--- config.mk ---
export PLATFORM = ihp-sg13g2
export DESIGN_NAME = alu_arbiter_flat
export DESIGN_NICKNAME = d
export VERILOG_FILES = /design/src/rtl/alu_arb_pkg.sv /design/src/rtl/alu_arbiter_if.sv /design/src/rtl/rr_pick.sv /design/src/rtl/alu_arbiter.sv /design/src/flat_wrapper.sv
export SDC_FILE = /design/constraint.sdc
export NUM_CORES = 1
export LEC_CHECK = 0
export BUFFER_PORTS_ARGS = -buffer_cell sg13g2_buf_1
export CAP_MARGIN = 20
export CORE_MARGIN = 18
export CORE_UTILIZATION = 36
export CTS_BUF_LIST = sg13g2_buf_4
export DETAILED_ROUTE_END_ITERATION = 10
export PLACE_DENSITY = 0.87
export SLEW_MARGIN = 20
export SYNTH_ARGS = -nofsm -noshare
export SYNTH_HDL_FRONTEND = slang
export SYNTH_SLANG_ARGS = --single-unit
export TNS_END_PERCENT = 10
--- constraint.sdc ---
create_clock -name clk -period 1.3 [get_ports clk]
set_input_delay 0.26 -clock clk [delete_from_list [all_inputs] [get_ports clk]]
set_output_delay 0.26 -clock clk [all_outputs]
set_load 0.005 [all_outputs]
--- src/rtl/alu_arb_pkg.sv ---
// alu_arb_pkg: shared definitions for the ALU arbiter slice.
//   - opcode constants understood by the Alu datapath
//   - flag bit positions inside the 4-bit flags word {rsvd, zero, carry, ovf}
//   - arbiter state enum and the idle opcode driven when nothing is issued
package alu_arb_pkg;

  localparam logic [3:0] OP_INCA    = 4'h0;
  localparam logic [3:0] OP_DECA    = 4'h1;
  localparam logic [3:0] OP_ADD     = 4'h2;
  localparam logic [3:0] OP_SUB     = 4'h3;
  localparam logic [3:0] OP_ABS     = 4'h4;
  localparam logic [3:0] OP_NEGA    = 4'h5;
  localparam logic [3:0] OP_ILLEGAL = 4'h6;
  localparam logic [3:0] OP_NEGB    = 4'h7;
  localparam logic [3:0] OP_AND     = 4'h8;
  localparam logic [3:0] OP_OR      = 4'h9;
  localparam logic [3:0] OP_XOR     = 4'hA;
  localparam logic [3:0] OP_INVB    = 4'hB;
  localparam logic [3:0] OP_PASSA   = 4'hC;
  localparam logic [3:0] OP_INVA    = 4'hD;
  localparam logic [3:0] OP_ZEROES  = 4'hE;
  localparam logic [3:0] OP_ONES    = 4'hF;

  // ZEROES keeps the Alu output at a known value while idle.
  localparam logic [3:0] OP_IDLE    = OP_ZEROES;

  localparam int FLAG_OVF   = 0;
  localparam int FLAG_CARRY = 1;
  localparam int FLAG_ZERO  = 2;

  // Flags reported for a trapped illegal opcode: only ZERO set.
  localparam logic [3:0] TRAP_FLAGS = 4'b0100;

  typedef enum logic {
    ARB    = 1'b0,
    LOCKED = 1'b1
  } arb_state_t;

endpackage

--- src/rtl/alu_arbiter_if.sv ---
// alu_arbiter_if: requester-side bus of the ALU arbiter.
//   req_valid/req_lock/req_inst/req_a/req_b : per-requester op, packed by index
//   req_ready                               : one-hot accept strobe
//   rsp_valid/rsp_z/rsp_flags/rsp_err       : response, one cycle after accept
// Modports: master = requesters, slave = arbiter.
interface alu_arbiter_if #(
  parameter int NUM_REQ = 2,
  parameter int WIDTH   = 32
);
  logic [NUM_REQ-1:0]       req_valid;
  logic [NUM_REQ-1:0]       req_lock;
  logic [4*NUM_REQ-1:0]     req_inst;
  logic [WIDTH*NUM_REQ-1:0] req_a;
  logic [WIDTH*NUM_REQ-1:0] req_b;
  logic [NUM_REQ-1:0]       req_ready;
  logic [NUM_REQ-1:0]       rsp_valid;
  logic [WIDTH-1:0]         rsp_z;
  logic [3:0]               rsp_flags;
  logic                     rsp_err;

  modport master (
    output req_valid, req_lock, req_inst, req_a, req_b,
    input  req_ready, rsp_valid, rsp_z, rsp_flags, rsp_err
  );

  modport slave (
    input  req_valid, req_lock, req_inst, req_a, req_b,
    output req_ready, rsp_valid, rsp_z, rsp_flags, rsp_err
  );
endinterface

--- src/rtl/rr_pick.sv ---
// rr_pick: round-robin one-hot picker.
//   req : request vector
//   ptr : one-hot priority pointer (highest priority position)
//   gnt : one-hot grant of the first request at or after ptr, wrapping; 0 if none
module rr_pick #(
  parameter int N = 2
) (
  input  logic [N-1:0] req,
  input  logic [N-1:0] ptr,
  output logic [N-1:0] gnt
);
  logic [2*N-1:0] dbl;
  logic [2*N-1:0] dbl_gnt;

  // Doubling the request vector turns the wrap-around search into a plain
  // "lowest set bit at or above ptr" search, done with one subtraction.
  assign dbl     = {req, req};
  assign dbl_gnt = dbl & ~(dbl - {{N{1'b0}}, ptr});
  assign gnt     = dbl_gnt[N-1:0] | dbl_gnt[2*N-1:N];
endmodule

--- src/rtl/alu_arbiter.sv ---
// alu_arbiter: shares one Alu between NUM_REQ requesters, round-robin with lock.
//   clk, rst_n        : clock, synchronous active-low reset
//   bus (slave)       : requester ops in, one-hot ready, response one cycle later
//   alu_a/b/inst      : combinational issue to the Alu (idle values when no grant)
//   alu_z/alu_flags   : Alu result, valid in the cycle after issue
// Build option: ALU_ARB_OP6_TRAP_EN traps opcode 6 locally instead of issuing it.
module alu_arbiter
  import alu_arb_pkg::*;
#(
  parameter int NUM_REQ = 2,
  parameter int WIDTH   = 32
) (
  input  logic             clk,
  input  logic             rst_n,
  alu_arbiter_if.slave     bus,
  output logic [WIDTH-1:0] alu_a,
  output logic [WIDTH-1:0] alu_b,
  output logic [3:0]       alu_inst,
  input  logic [WIDTH-1:0] alu_z,
  input  logic [3:0]       alu_flags
);
  localparam int IDX_W = (NUM_REQ > 1) ? $clog2(NUM_REQ) : 1;

  arb_state_t         state;
  logic [NUM_REQ-1:0] ptr;
  logic [IDX_W-1:0]   owner;
  logic [NUM_REQ-1:0] owner_oh;
  logic [NUM_REQ-1:0] pick_req;
  logic [NUM_REQ-1:0] gnt;
  logic [NUM_REQ-1:0] rsp_valid_q;
  logic [IDX_W-1:0]   gnt_idx;
  logic               accept;
  logic               issue;
  logic               sel_lock;
  logic [3:0]         sel_inst;
  logic [WIDTH-1:0]   sel_a;
  logic [WIDTH-1:0]   sel_b;

  function automatic logic [NUM_REQ-1:0] rotl1(input logic [NUM_REQ-1:0] x);
    return {x[NUM_REQ-2:0], x[NUM_REQ-1]};
  endfunction

  assign owner_oh = NUM_REQ'(1) << owner;

  // Ready is a function of valid, state and ptr only; in LOCKED the picker
  // only ever sees the owner. Held at zero during reset.
  assign pick_req = ((state == LOCKED) ? (bus.req_valid & owner_oh) : bus.req_valid)
                    & {NUM_REQ{rst_n}};

  rr_pick #(.N(NUM_REQ)) u_pick (
    .req (pick_req),
    .ptr (ptr),
    .gnt (gnt)
  );

  assign bus.req_ready = gnt;
  assign accept        = |gnt;

  always_comb begin
    gnt_idx = '0;
    for (int i = 0; i < NUM_REQ; i++) begin
      if (gnt[i]) gnt_idx = IDX_W'(i);
    end
  end

  assign sel_lock = bus.req_lock[gnt_idx];
  assign sel_inst = bus.req_inst[4*int'(gnt_idx) +: 4];
  assign sel_a    = bus.req_a[WIDTH*int'(gnt_idx) +: WIDTH];
  assign sel_b    = bus.req_b[WIDTH*int'(gnt_idx) +: WIDTH];

`ifdef ALU_ARB_OP6_TRAP_EN
  assign issue = accept && (sel_inst != OP_ILLEGAL);
`else
  assign issue = accept;
`endif

  assign alu_a    = issue ? sel_a : '0;
  assign alu_b    = issue ? sel_b : '0;
  assign alu_inst = issue ? sel_inst : OP_IDLE;

`ifdef ALU_ARB_OP6_TRAP_EN
  logic trap_q;

  always_ff @(posedge clk) begin
    if (!rst_n) trap_q <= 1'b0;
    else        trap_q <= accept && (sel_inst == OP_ILLEGAL);
  end

  assign bus.rsp_z     = trap_q ? '0 : alu_z;
  assign bus.rsp_flags = trap_q ? TRAP_FLAGS : alu_flags;
  assign bus.rsp_err   = trap_q & rst_n;
`else
  assign bus.rsp_z     = alu_z;
  assign bus.rsp_flags = alu_flags;
  assign bus.rsp_err   = 1'b0;
`endif

  // Gating with rst_n drops a response that would otherwise show during a
  // reset cycle, so an in-flight result is never reported across reset.
  assign bus.rsp_valid = rsp_valid_q & {NUM_REQ{rst_n}};

  always_ff @(posedge clk) begin
    if (!rst_n) begin
      state       <= ARB;
      ptr         <= NUM_REQ'(1);
      owner       <= '0;
      rsp_valid_q <= '0;
    end else begin
      rsp_valid_q <= gnt;
      case (state)
        ARB: begin
          if (accept) begin
            ptr <= rotl1(gnt);
            if (sel_lock) begin
              state <= LOCKED;
              owner <= gnt_idx;
            end
          end
        end
        LOCKED: begin
          // No accept here means the owner dropped valid.
          if (!accept || !sel_lock) begin
            state <= ARB;
            ptr   <= rotl1(owner_oh);
          end
        end
      endcase
    end
  end

endmodule

--- src/flat_wrapper.sv ---
// flat-port wrapper written by rule: the top's interface ports become plain ports
module alu_arbiter_flat import alu_arb_pkg::*;
#(
  parameter int NUM_REQ = 2,
  parameter int WIDTH   = 32
)
  (clk, rst_n, alu_a, alu_b, alu_inst, alu_z, alu_flags, bus_req_valid, bus_req_lock, bus_req_inst, bus_req_a, bus_req_b, bus_req_ready, bus_rsp_valid, bus_rsp_z, bus_rsp_flags, bus_rsp_err);
  alu_arbiter_if #(.NUM_REQ(NUM_REQ), .WIDTH(WIDTH)) bus_i ();
  input  logic clk;
  input  logic rst_n;
  output logic [WIDTH-1:0] alu_a;
  output logic [WIDTH-1:0] alu_b;
  output logic [3:0] alu_inst;
  input  logic [WIDTH-1:0] alu_z;
  input  logic [3:0] alu_flags;
  input wire logic [$bits(bus_i.req_valid)-1:0] bus_req_valid;
  input wire logic [$bits(bus_i.req_lock)-1:0] bus_req_lock;
  input wire logic [$bits(bus_i.req_inst)-1:0] bus_req_inst;
  input wire logic [$bits(bus_i.req_a)-1:0] bus_req_a;
  input wire logic [$bits(bus_i.req_b)-1:0] bus_req_b;
  output wire logic [$bits(bus_i.req_ready)-1:0] bus_req_ready;
  output wire logic [$bits(bus_i.rsp_valid)-1:0] bus_rsp_valid;
  output wire logic [$bits(bus_i.rsp_z)-1:0] bus_rsp_z;
  output wire logic [$bits(bus_i.rsp_flags)-1:0] bus_rsp_flags;
  output wire logic [$bits(bus_i.rsp_err)-1:0] bus_rsp_err;
  assign bus_i.req_valid = bus_req_valid;
  assign bus_i.req_lock = bus_req_lock;
  assign bus_i.req_inst = bus_req_inst;
  assign bus_i.req_a = bus_req_a;
  assign bus_i.req_b = bus_req_b;
  assign bus_req_ready = bus_i.req_ready;
  assign bus_rsp_valid = bus_i.rsp_valid;
  assign bus_rsp_z = bus_i.rsp_z;
  assign bus_rsp_flags = bus_i.rsp_flags;
  assign bus_rsp_err = bus_i.rsp_err;
  alu_arbiter #(.NUM_REQ(NUM_REQ), .WIDTH(WIDTH)) u_core (.clk(clk), .rst_n(rst_n), .bus(bus_i), .alu_a(alu_a), .alu_b(alu_b), .alu_inst(alu_inst), .alu_z(alu_z), .alu_flags(alu_flags));
endmodule
## Word level (Yosys, flattened, before mapping)

Index checks and enable logic that the tools add are counted.

| storage, ports and cells | value |
|---|---|
| register bits after elaboration | 6 |
| output and inout port bits | 109 |

| operators by class | value |
|---|---|
| add/sub/neg operators | 1 |
| $lt $le $gt $ge | 1 |
| equality and inequality tests | 2 |
| shift-type cells | 4 |
| mux-type cells | 14 |
| bitwise gates (word level) | 7 |
| reduce and logical (&&, ||, !) cells | 6 |

Operator list:

| cell | count |
|---|---|
| 64-bit by 7-bit variable part select with 32-bit output | 2 |
| 32-bit two-way mux | 2 |
| 8-bit by 4-bit variable part select with 4-bit output | 1 |
| 2-bit bitwise AND | 3 |
| 1-bit two-way mux | 6 |
| 2-bit two-way mux | 3 |
| 4-bit bitwise AND | 1 |
| 4-bit two-way mux | 1 |
| 4-bit inverter | 1 |
| 2-bit one-hot mux with 2 select lines | 1 |
| 4-bit by 2-bit subtractor with 4-bit output | 1 |
| 3-bit AND reduction | 1 |
| 1-bit zero test | 2 |
| 1-bit by 2-bit < comparator with 1-bit output, second input constant | 1 |
| 2-bit by 1-bit != test with 1-bit output, second input constant | 1 |
| 2-bit != test, second input constant | 1 |
| 2-bit bitwise OR | 1 |
| 1-bit one-hot mux with 2 select lines | 1 |
| 2-bit AND reduction | 1 |
| 2-bit OR reduction | 1 |
| 1-bit by 1-bit << shifter with 2-bit output, first input constant | 1 |
| 1-bit logical OR | 1 |
| 1-bit inverter | 1 |

## Logic depth before layout (Yosys ltp)

Gate-level depths: netlist (run 1).

| logic depth | value |
|---|---|
| depth after elaboration | 15 |
| mapped depth | 8 |
| mapped depth without buffers | 5 |

## By module

From an unflattened synthesis (run 1), not the netlist that was laid out.

| second synthesis, totals | value |
|---|---|
| cells, all modules | 238 |
| area total of the unflattened synthesis | 2234.6 µm² |

By module, submodules not included:

| module | instances | cells each | area an instance (µm²) | seq. area each (µm²) |
|---|---|---|---|---|
| alu_arbiter | 1 | 230 | 2165.7 | 293.9 |
| rr_pick | 1 | 8 | 68.9 | 0.0 |

## Worst setup path after synthesis (run 1)

OpenSTA, ideal clock, no wires.

| timing path | value |
|---|---|
| path type | input-to-output |
| start | in rst_n |
| end | out alu_a[0] |
| data arrival time | 967 ps |
| data required time | 1040 ps |
| slack | 73 ps |
| cell stages on the path | 7 |
| buffers on the path | 3 |
| cell sequence | buf_8 nand3_1 a21oi_1 or3_2 buf_16 buf_16 mux2_1 |

| between the ends | value |
|---|---|
| word-level cells in the longest chain between the ends | 8 |

Ends and longest elaborated chain:

| what | RTL line | text |
|---|---|---|
| start, declared | flat_wrapper.sv:10 | `input logic rst_n;` |
| 2-bit bitwise AND * | alu_arbiter.sv:48 | `& {NUM_REQ{rst_n}};` |
| 4-bit by 2-bit subtractor with 4-bit output | rr_pick.sv:18 | `assign dbl_gnt = dbl & ~(dbl - {{N{1'b0}}, ptr});` |
| 4-bit inverter | rr_pick.sv:18 |  |
| 4-bit bitwise AND * | rr_pick.sv:18 |  |
| 2-bit bitwise OR * | rr_pick.sv:19 | `assign gnt = dbl_gnt[N-1:0] \| dbl_gnt[2*N-1:N];` |
| 1-bit two-way mux | alu_arbiter.sv:62 | `if (gnt[i]) gnt_idx = IDX_W'(i);` |
| 64-bit by 7-bit variable part select with 32-bit output | alu_arbiter.sv:68 | `assign sel_a = bus.req_a[WIDTH*int'(gnt_idx) +: WIDTH];` |
| 32-bit two-way mux * | alu_arbiter.sv:77 | `assign alu_a = issue ? sel_a : '0;` |
| end, declared | flat_wrapper.sv:11 | `output logic [WIDTH-1:0] alu_a;` |

Every way passes the cells marked *; elsewhere a longest branch is shown, timed or not.

## Final worst setup path (run 1)

| timing path | value |
|---|---|
| start | reg u_core.state |
| end | out alu_b[18] |

| between the ends | value |
|---|---|
| word-level cells in the longest chain between the ends | 9 |

Ends and longest elaborated chain:

| what | RTL line | text |
|---|---|---|
| start, declared | alu_arbiter.sv:24 | `arb_state_t state;` |
| start signal, assigned | alu_arbiter.sv:104 | `state <= ARB;` |
| start signal, assigned | alu_arbiter.sv:115 | `state <= LOCKED;` |
| start signal, assigned | alu_arbiter.sv:123 | `state <= ARB;` |
| 2-bit two-way mux * | alu_arbiter.sv:47 | `assign pick_req = ((state == LOCKED) ? (bus.req_valid & owner_oh) : bus.req_valid)` |
| 2-bit bitwise AND * | alu_arbiter.sv:48 |  |
| 4-bit by 2-bit subtractor with 4-bit output | rr_pick.sv:18 |  |
| 4-bit inverter | rr_pick.sv:18 |  |
| 4-bit bitwise AND * | rr_pick.sv:18 |  |
| 2-bit bitwise OR * | rr_pick.sv:19 |  |
| 1-bit two-way mux | alu_arbiter.sv:62 |  |
| 64-bit by 7-bit variable part select with 32-bit output | alu_arbiter.sv:69 | `assign sel_b = bus.req_b[WIDTH*int'(gnt_idx) +: WIDTH];` |
| 32-bit two-way mux * | alu_arbiter.sv:78 | `assign alu_b = issue ? sel_b : '0;` |
| end, declared | flat_wrapper.sv:12 | `output logic [WIDTH-1:0] alu_b;` |

Marks and branches as above.

==> impl_metrics.env, run 1 <==
export IMPL_outcome="finished, violations left"
export IMPL_violations="negative setup slack"
export IMPL_syn_instance_count=245
export IMPL_n_antenna_cell=0
export IMPL_vias=2218
export IMPL_arrival_ns=1.18
export IMPL_synth_xor_xnor_area_share_pct=0
export IMPL_vdd_ir_drop_worst_uv=3150
export IMPL_min_period_ns=1.44
export IMPL_dp_hpwl_mm=10.9
export IMPL_finish_net_count=639
export IMPL_intPower_mw=0.872
export IMPL_grt_first_pass_wirelength_mm=17.0
export IMPL_drive_gt1_share_pct=21.1
export IMPL_crit_path_frequent_cell="buf_2"
export IMPL_fp_dieW_um=134
export IMPL_yosys_area_top_type="mux2_1"
export IMPL_fin_ws_ns=-0.138
export IMPL_synth_compound_area_share_pct=4.01
export IMPL_clock_fmax_mhz=695
export IMPL_row_count=25
export IMPL_yosysWarnings=1
export IMPL_muxShareOfSynthArea_pct=35.9
export IMPL_nFillCells=536
export IMPL_io_buffers=213
export IMPL_skew_ns=0.0000743
export IMPL_synth_seq_area_share_pct=8.56
export IMPL_synth_distinct_cells=26
export IMPL_tap_cells=0
export IMPL_utilization_pct=55.5
export IMPL_clkPwrFrac_pct=10.3
export IMPL_timing_slew_headroom_pct=89.9
export IMPL_netlist_area_um2=3430
export IMPL_clock_path_buffers=2
export IMPL_min_path_type="flop to flop"
export IMPL_drt_first_pass_iters=4
export IMPL_p_leak_nw=295
export IMPL_critPathSlowestCell="dfrbpq_2"
export IMPL_critical_path_max_stage_delay_ns=0.19
export IMPL_end_kind="output port"
export IMPL_crit_chain="nand2_2 > nand3_1 > buf_2 > a21oi_2 > buf_8 > buf_2 > and2_1 > mux2_1 > buf_2"
export IMPL_holdWs_ns=0.401
export IMPL_yosysTopAreaCellShare_pct=35.9
export IMPL_p_per_area_nw_per_um2=241
export IMPL_antenna_found_initial=0
export IMPL_die_h_um=134
export IMPL_synth_commonest_cells="69 x and2_1, 68 x mux2_1, 38 x buf_1, 9 x buf_8, 8 x buf_16"
export IMPL_worstSetupPathType="flop to output port"
export IMPL_vias_per_cell=4.83
export IMPL_rsz0062_at_grt="true"
export IMPL_maxCapViolations=0
export IMPL_path_clk_slew_ns=0.03
export IMPL_globalplace_congestion=0.628
export IMPL_syn_mean_instance_area_um2=14.0
export IMPL_start_util_pct=37.5
export IMPL_clock_latency_ns=0.16
export IMPL_fanout_violations=0
export IMPL_crit_required_ns=1.04
export IMPL_area_growth_pct=48.0
export IMPL_synth_comb_area_leader="multiplexers"
export IMPL_cts_hold_buf=0
export IMPL_dieArea_um2=17900
export IMPL_min_delay_start="u_core.ptr[0]"
export IMPL_core_region_area_um2=9160
export IMPL_p_switching_mw=0.355
export IMPL_start_kind="flop"
export IMPL_ys_ff_latch=6
export IMPL_cts_root_buffer="buf_4"
export IMPL_rr_endpoint="u_core.ptr[0]"
export IMPL_cts_tree="done"
export IMPL_tightest_slew_ns=0.254
export IMPL_final_antenna_net_count=0
export IMPL_dpl_cell_area_um2=4770
export IMPL_overflow=0
export IMPL_synthTopCellsByArea="mux2_1 36%, and2_1 18%, buf_16 11%"
export IMPL_slew_violations=0
export IMPL_grt_total_usage_pct=8.58
export IMPL_r2r_setup_slack_ns=0.17
export IMPL_cts_made_buffers=3
export IMPL_p_seq_share_pct=23.4
export IMPL_yosysMostFrequentCell="and2_1"
export IMPL_cts_max_level=1
export IMPL_fin_area_um2=5080
export IMPL_hold_violations=0
export IMPL_grt_pass1_vias=2289
export IMPL_synthSimpleGateAreaFrac_pct=25.4
export IMPL_drc=0
export IMPL_rr_startpoint="u_core.state"
export IMPL_min_to="u_core.rsp_valid_q[0]"
export IMPL_critical_path_top_delay_family="buffers and inverters"
export IMPL_ios=287
export IMPL_p_sw_share_pct=28.9
export IMPL_r2r_cells=6
export IMPL_critical_path_max_fanout=8
export IMPL_fin_crit_sh_pct=111
export IMPL_synth_main_ff_cell="dfrbpq_1"
export IMPL_finalSetupViolCount=69
export IMPL_clock_sinks=6
export IMPL_share_comb_of_total_power_pct=66.3
export IMPL_drtIter0Drc=112
export IMPL_cp_num_buf_inv=4
export IMPL_worstHoldPathCells=2
export IMPL_wl_per_cell_um=25.9
export IMPL_drt_wl_total_mm=11.9
export IMPL_grt_max_degree=9
[metrics by stage]
stage	total power [mW]	std cells	worst slack, ns	setup TNS (ns)
detailed placement	1.03	451	-0.142	-6.28
finish	1.23	459	-0.138	-8.07
global placement	1.01	451	-0.103	-4.61
CTS	1.22	458	-0.168	-10.33
floorplan	0.802	250	0.0732	0
global route	1.31	459	-0.233	-13.82
[flip-flops by register name, indices dropped and copies added (netlist names)]
name / flops
u_core.state: 1
u_core.ptr: 2
u_core.rsp_valid_q: 2
u_core.owner: 1
[what timing repair did]
item / 4_1_cts / 5_1_grt
gates resized for setup: 71 / 5
cloned: 0 / 0
endpoints found under the setup margin: 69 / 69
setup buffers: 4 / 1
pin swaps: 5 / 5
[kinds of logic (layout without fill, tap and decap cells)]
logic type / count (synthesis) / count (layout)
buffers and inverters: 61 / 270
AOI/OAI and AO/OA: 14 / 14
and+or+nand+nor: 94 / 94
muxes: 68 / 68
DFF: 6 / 6
other: 2 / 7
[worst max path at each step]
stage          cells after the start  slack [ns]     endpoint         start
3_3_place_gp                       9       -0.10  alu_inst[0]         rst_n
6_report                           9       -0.14    alu_b[18]  u_core.state
5_1_grt                            8       -0.23    alu_a[11]  u_core.owner
3_5_place_dp                       9       -0.14     alu_b[5]         rst_n
4_1_cts                            8       -0.17    alu_a[13]  u_core.state
2_1_floorplan                      7        0.07     alu_a[0]         rst_n
[layout by cell type, fill, tap and decap left out, drive strengths merged]
cell type  synthesis  routed
nand2b             4       4
a21oi              7       7
dfrbpq             6       6
o21ai              6       6
nor2               3       3
nand3b             1       1
nand3              2       2
mux2              68      68
nor2b              4       4
inv                6       6
tielo              1       1
nand2              3       3
a221oi             1       1
nand4              1       1
or3                2       2
nor3               4       4
and2              69      69
tiehi              1       6
and3               1       1
buf               55     264
[per-layer routing]
| metal | track usage, % | routed length (um) | up-vias |
|---|---|---|---|
| Metal5 | 0 | 0 | - |
| Metal3 | 12.2 | 4770 | 45 |
| Metal1 | - | - | 1204 |
| Metal4 | 0.345 | 205 | 0 |
| Metal2 | 23.2 | 6930 | 969 |
[area by class of cell]
cell class                      instances  area [um^2]  share of cell area [%]
Timing Repair Buffer                  261         2410                    47.5
Multi-Input combinational cell        176         2240                    44.1
Sequential cell                         6          298                    5.86
Tie cell                                7         50.8                    1.00
Clock buffer                            3         43.5                   0.857
Inverter                                6         32.7                   0.643
[power by group through the flow]
stage	combinational, mW	sequential (mW)	clock [mW]
6_report	0.814	0.287	0.126
5_1_grt	0.882	0.289	0.142
4_1_cts	0.806	0.288	0.129
3_5_place_dp	0.740	0.288	0
3_3_place_gp	0.718	0.288	0
2_1_floorplan	0.512	0.289	0
[tightest hold or removal path: stages, from the launching register on]
cell and delay, ns:
dfrbpq_1 0.21, inv_1 0.08, a21oi_1 0.07
Power figures use the tool's default switching activity.
==> inputs of run 2 (changes only) <==
--- a/config.mk
+++ b/config.mk
@@ -7,7 +7,7 @@
 export LEC_CHECK = 0
 export BUFFER_PORTS_ARGS = -buffer_cell sg13g2_buf_1
 export CAP_MARGIN = 20
-export CORE_MARGIN = 18
+export CORE_MARGIN = 20
 export CORE_UTILIZATION = 36
 export CTS_BUF_LIST = sg13g2_buf_4
 export DETAILED_ROUTE_END_ITERATION = 10
==> impl_metrics.env, run 2 (synthesized netlist as in run 1, its figures left out) <==
export IMPL_nFillCells=518
export IMPL_start_util_pct=37.3
export IMPL_drive_gt1_share_pct=22.6
export IMPL_skew_ns=0.00167
export IMPL_worstSetupPathType="flop to output port"
export IMPL_final_antenna_net_count=0
export IMPL_dieArea_um2=19000
export IMPL_critical_path_top_delay_family="simple AND/OR/NAND/NOR gates"
export IMPL_wl_per_cell_um=28.1
export IMPL_n_antenna_cell=0
export IMPL_die_h_um=138
export IMPL_grt_total_usage_pct=8.52
export IMPL_globalplace_congestion=0.651
export IMPL_critical_path_max_fanout=6
export IMPL_end_kind="output port"
export IMPL_power_mw=1.25
export IMPL_slew_violations=0
export IMPL_violations="negative setup slack"
export IMPL_timing_slew_headroom_pct=90.2
export IMPL_crit_required_ns=1.04
export IMPL_p_leak_nw=301
export IMPL_dp_hpwl_mm=11.4
export IMPL_layout_common_cells="165 x buf_1, 69 x and2_1, 69 x buf_2, 68 x mux2_1, 19 x buf_8"
export IMPL_tap_cells=0
export IMPL_finalSetupViolCount=69
export IMPL_io_buffers=213
export IMPL_arrival_ns=1.21
export IMPL_hold_violations=0
export IMPL_path_clk_slew_ns=0.03
export IMPL_critPathSlowestCell="or3_2"
export IMPL_drc=0
export IMPL_drtIter0Drc=167
export IMPL_drt_wl_total_mm=12.8
export IMPL_row_count=25
export IMPL_vias=2285
export IMPL_min_period_ns=1.47
export IMPL_cts_made_buffers=3
export IMPL_fp_dieW_um=138
export IMPL_overflow=0
export IMPL_cts_max_level=1
export IMPL_vias_per_cell=5.01
export IMPL_min_path_type="primary input to flop"
export IMPL_area_growth_pct=48.6
export IMPL_final_common_cell="buf_1"
export IMPL_fanout_violations=0
export IMPL_fin_ws_ns=-0.175
export IMPL_grt_pass1_vias=2294
export IMPL_rsz0062_at_grt="true"
export IMPL_vdd_ir_drop_worst_uv=2580
export IMPL_cts_root_buffer="buf_4"
export IMPL_grt_max_degree=9
export IMPL_core_region_area_um2=9210
export IMPL_tightest_slew_ns=0.246
export IMPL_crit_chain="nand2_2 > nand3_1 > a21oi_1 > or3_2 > buf_8 > buf_8 > mux2_1 > buf_2"
export IMPL_maxCapViolations=0
export IMPL_cts_hold_buf=0
export IMPL_finish_net_count=636
export IMPL_holdWs_ns=0.395
export IMPL_clock_latency_ns=0.16
export IMPL_clock_sinks=6
export IMPL_critical_path_max_stage_delay_ns=0.21
export IMPL_crit_path_frequent_cell="buf_8"
export IMPL_outcome="finished, violations left"
export IMPL_top_regs="u_core.ptr: 2 flops, u_core.rsp_valid_q: 2 flops"
export IMPL_ios=287
export IMPL_clock_path_buffers=2
export IMPL_cts_tree="done"
export IMPL_fin_crit_sh_pct=113
export IMPL_start_kind="flop"
export IMPL_grt_first_pass_wirelength_mm=17.8
export IMPL_p_per_area_nw_per_um2=245
export IMPL_clock_fmax_mhz=678
export IMPL_drt_first_pass_iters=4
export IMPL_cp_num_buf_inv=3
export IMPL_antenna_found_initial=0
## run 2: cell count changes in the layout (fill, tap and decap cells not counted), sizes merged
cell / change
buf: -3
## run 2: worst reg2reg max path: cells and delay by family (launching register included)
family	cells	stage delay, ns
buffers and inverters	2	0.16
DFF	1	0.19
and+or+nand+nor	3	0.38
AOI/OAI and AO/OA	2	0.31
## run 2: power by group
| group | internal (mW) | total [mW] | switching (mW) |
|---|---|---|---|
| Sequential | 0.277 | 0.286 | 0.00990 |
| Combinational | 0.521 | 0.836 | 0.315 |
| Clock | 0.0840 | 0.128 | 0.0442 |
## run 2: timing repair
action	4_1_cts	5_1_grt
gates cloned	0	0
endpoints found under the hold margin	0	0
pin swaps	6	5
gates resized for setup	88	5
setup endpoints to repair	70	70
setup buffers	2	2
## run 2: metal layers
metal / up-vias / global-route usage (%) / wire length, um
Metal2: 1020 / 23.0 / 7160
Metal1: 1194 / - / -
Metal4: 0 / 0.147 / 396
Metal5: - / 0 / 0
Metal3: 71 / 12.3 / 5240
## run 2: worst paths after layout
path | start | cells after the start | slack (ns) | endpoint
setup / recovery | u_core.owner | 8 | -0.17 | alu_b[20]
hold / removal | rst_n | 3 | 0.39 | u_core.ptr[0]
setup reg to reg | u_core.owner | 7 | 0.14 | u_core.ptr[0]
hold reg to reg | u_core.ptr[0] | 2 | 0.40 | u_core.rsp_valid_q[0]
## run 2: metrics by stage
| step | util (%) | instances | worst slack, ns | area (um^2) | TNS (ns) |
|---|---|---|---|---|---|
| 4_1_cts | 54.8 | 454 | -0.181 | 5050 | -11.28 |
| 5_1_grt | 55.4 | 456 | -0.267 | 5100 | -16.94 |
| 6_report | 55.4 | 456 | -0.175 | 5100 | -10.47 |
| 2_1_floorplan | - | 250 | 0.0732 | 3470 | 0 |
| 3_5_place_dp | 50.6 | 449 | -0.198 | 4660 | -9.69 |
| 3_3_place_gp | 50.6 | 449 | -0.158 | 4660 | -8.37 |
## run 2: layout make-up
cell class	count	area [um^2]	area share, %
repair buffers	258	2440	47.7
multi-input cells	176	2240	43.9
flip-flops and latches	6	298	5.83
tie cells	7	50.8	0.995
clock buffers	3	43.5	0.853
inverters	6	32.7	0.640
==> inputs of run 3 (changes only) <==
--- a/config.mk
+++ b/config.mk
@@ -7,6 +7,7 @@
 export LEC_CHECK = 0
 export BUFFER_PORTS_ARGS = -buffer_cell sg13g2_buf_1
 export CAP_MARGIN = 20
+export CORE_ASPECT_RATIO = 1.2
 export CORE_MARGIN = 20
 export CORE_UTILIZATION = 36
 export CTS_BUF_LIST = sg13g2_buf_4
==> constraint.sdc (replaced) <==
create_clock -name clk -period 1.6 [get_ports clk]
set_input_delay 0.32 -clock clk [delete_from_list [all_inputs] [get_ports clk]]
set_output_delay 0.32 -clock clk [all_outputs]
set_load 0.005 [all_outputs]
==> impl_metrics.env, run 3 (synthesized netlist as in run 1, its figures left out) <==
export IMPL_worstHoldPathCells=2
export IMPL_p_leak_nw=286
export IMPL_critical_path_max_stage_delay_ns=0.19
export IMPL_holdWs_ns=0.361
export IMPL_p_per_area_nw_per_um2=201
export IMPL_arrival_ns=1.35
export IMPL_grt_max_degree=9
export IMPL_drive_gt1_share_pct=18.8
export IMPL_n_antenna_cell=0
export IMPL_overflow=0
export IMPL_wl_per_cell_um=28.8
export IMPL_rr_startpoint="u_core.state"
export IMPL_hold_violations=0
export IMPL_cts_root_buffer="buf_4"
export IMPL_r2r_cells=18
export IMPL_drtIter0Drc=105
export IMPL_timing_slew_headroom_pct=86.7
export IMPL_metal4_usage_pct=0.387
export IMPL_clock_sinks=6
export IMPL_skew_ns=0.000680
export IMPL_finalSetupViolCount=68
export IMPL_grt_util_metal3_pct=13.0
export IMPL_clock_fmax_mhz=598
export IMPL_vdd_ir_drop_worst_uv=1470
export IMPL_nFillCells=498
export IMPL_globalplace_congestion=0.667
export IMPL_top_regs="u_core.ptr: 2 flops, u_core.rsp_valid_q: 2 flops"
export IMPL_min_path_type="flop to flop"
export IMPL_rsz0062_at_grt="true"
export IMPL_layout_common_cells="198 x buf_1, 69 x and2_1, 68 x mux2_1, 53 x buf_2, 21 x buf_8"
export IMPL_grt_total_usage_pct=8.92
export IMPL_vias_per_cell=5.10
export IMPL_min_period_ns=1.67
export IMPL_crit_required_ns=1.28
export IMPL_fin_ws_ns=-0.0729
export IMPL_min_delay_start="u_core.owner"
export IMPL_row_count=27
export IMPL_dieArea_um2=19000
export IMPL_critical_path_max_fanout=8
export IMPL_crit_cells=10
export IMPL_cts_max_level=1
export IMPL_grt_pass1_vias=2408
export IMPL_critPathSlowestCell="dfrbpq_2"
export IMPL_antenna_found_initial=0
export IMPL_area_growth_pct=52.5
export IMPL_start_kind="flop"
export IMPL_cts_tree="done"
export IMPL_final_antenna_net_count=0
export IMPL_start_util_pct=37.9
export IMPL_outcome="finished, violations left"
export IMPL_multi_input_area_um2=2250
export IMPL_worstSetupPathType="flop to output port"
export IMPL_end_kind="output port"
export IMPL_finish_net_count=654
export IMPL_ios=287
export IMPL_final_common_cell="buf_1"
export IMPL_drc=0
export IMPL_grt_first_pass_wirelength_mm=18.5
export IMPL_min_to="u_core.owner"
export IMPL_slew_violations=0
export IMPL_r2r_setup_slack_ns=-0.03
export IMPL_fp_dieW_um=129
export IMPL_io_buffers=213
export IMPL_fin_crit_sh_pct=105
export IMPL_crit_chain="nor2b_2 > o21ai_1 > buf_1 > a21oi_2 > buf_8 > buf_16 > buf_8 > and2_1 > mux2_1 > buf_2"
export IMPL_fin_area_um2=5240
export IMPL_cp_num_buf_inv=5
export IMPL_drt_wl_total_mm=13.7
export IMPL_clock_latency_ns=0.16
export IMPL_vias=2416
export IMPL_tightest_slew_ns=0.335
export IMPL_drt_first_pass_iters=4
export IMPL_dpl_cell_area_um2=4590
export IMPL_core_region_area_um2=9060
export IMPL_grtUsagemetal2_pct=23.4
export IMPL_final_seq_area_um2=298
export IMPL_utilization_pct=57.8
export IMPL_path_clk_slew_ns=0.03
export IMPL_critical_path_top_delay_family="buffers and inverters"
export IMPL_rr_endpoint="u_core.rsp_valid_q[0]"
export IMPL_clock_path_buffers=2
export IMPL_violations="negative setup slack"
export IMPL_cts_made_buffers=3
export IMPL_crit_path_frequent_cell="buf_8"
export IMPL_top_usage_layer="Metal2"
export IMPL_maxCapViolations=0
export IMPL_cts_hold_buf=0
export IMPL_tap_cells=0
export IMPL_dp_hpwl_mm=11.6
export IMPL_fanout_violations=0
export IMPL_die_h_um=147
[run 3: worst max path at each step]
stage | startpoint | endpoint | slack [ns]
global placement | rst_n | alu_b[28] | 0.003
detailed placement | rst_n | alu_a[27] | -0.18
CTS | u_core.state | alu_b[1] | -0.001
finish | u_core.state | alu_b[1] | -0.07
floorplan | rst_n | alu_a[0] | 0.25
global route | u_core.state | alu_b[1] | -0.13
[run 3: cell type report]
type                    count  area share, %
repair buffers            276           49.0
multi-input cells         176           42.9
flip-flops and latches      6           5.68
tie cells                   7          0.970
clock buffers               3          0.832
inverters                   6          0.624
[run 3: power by group]
group	total (mW)	internal (mW)	switching [mW]
clock network	0.103	0.0682	0.0350
logic	0.710	0.437	0.274
registers	0.237	0.225	0.0126
[run 3: layer usage]
layer | up-vias | routed length, um
Metal5 | - | 0
Metal4 | 0 | 638
Metal3 | 105 | 5470
Metal2 | 1078 | 7550
Metal1 | 1233 | -
[run 3: repair_timing]
action,in CTS,in global routing
setup buffers,20,11
cloned,0,0
gates resized for setup,21,67
endpoints found under the setup margin,66,68
pin swaps,6,9
[run 3: through the flow]
| stage | std cells | setup TNS, ns | total power [mW] | worst slack (ns) |
|---|---|---|---|---|
| 6_report | 474 | -2.39 | 1.05 | -0.0729 |
| 5_1_grt | 474 | -5.95 | 1.11 | -0.130 |
| 4_1_cts | 466 | -0.00112 | 0.961 | -0.00112 |
| 3_5_place_dp | 443 | -1.85 | 0.808 | -0.178 |
| 3_3_place_gp | 442 | 0 | 0.786 | 0.00266 |
| 2_1_floorplan | 250 | 0 | 0.651 | 0.253 |
[run 3: worst register-to-register path, stage by stage (launching register included)]
cell and delay (ns):
dfrbpq_2 0.19, nor2b_2 0.09, o21ai_1 0.13, buf_1 0.10, buf_1 0.06, buf_1 0.07, buf_1 0.07, buf_1 0.07
buf_1 0.06, buf_1 0.07, buf_1 0.07, buf_1 0.06, buf_1 0.07, buf_2 0.08, buf_2 0.07, buf_2 0.07
buf_1 0.06, buf_2 0.07, a21oi_2 0.05
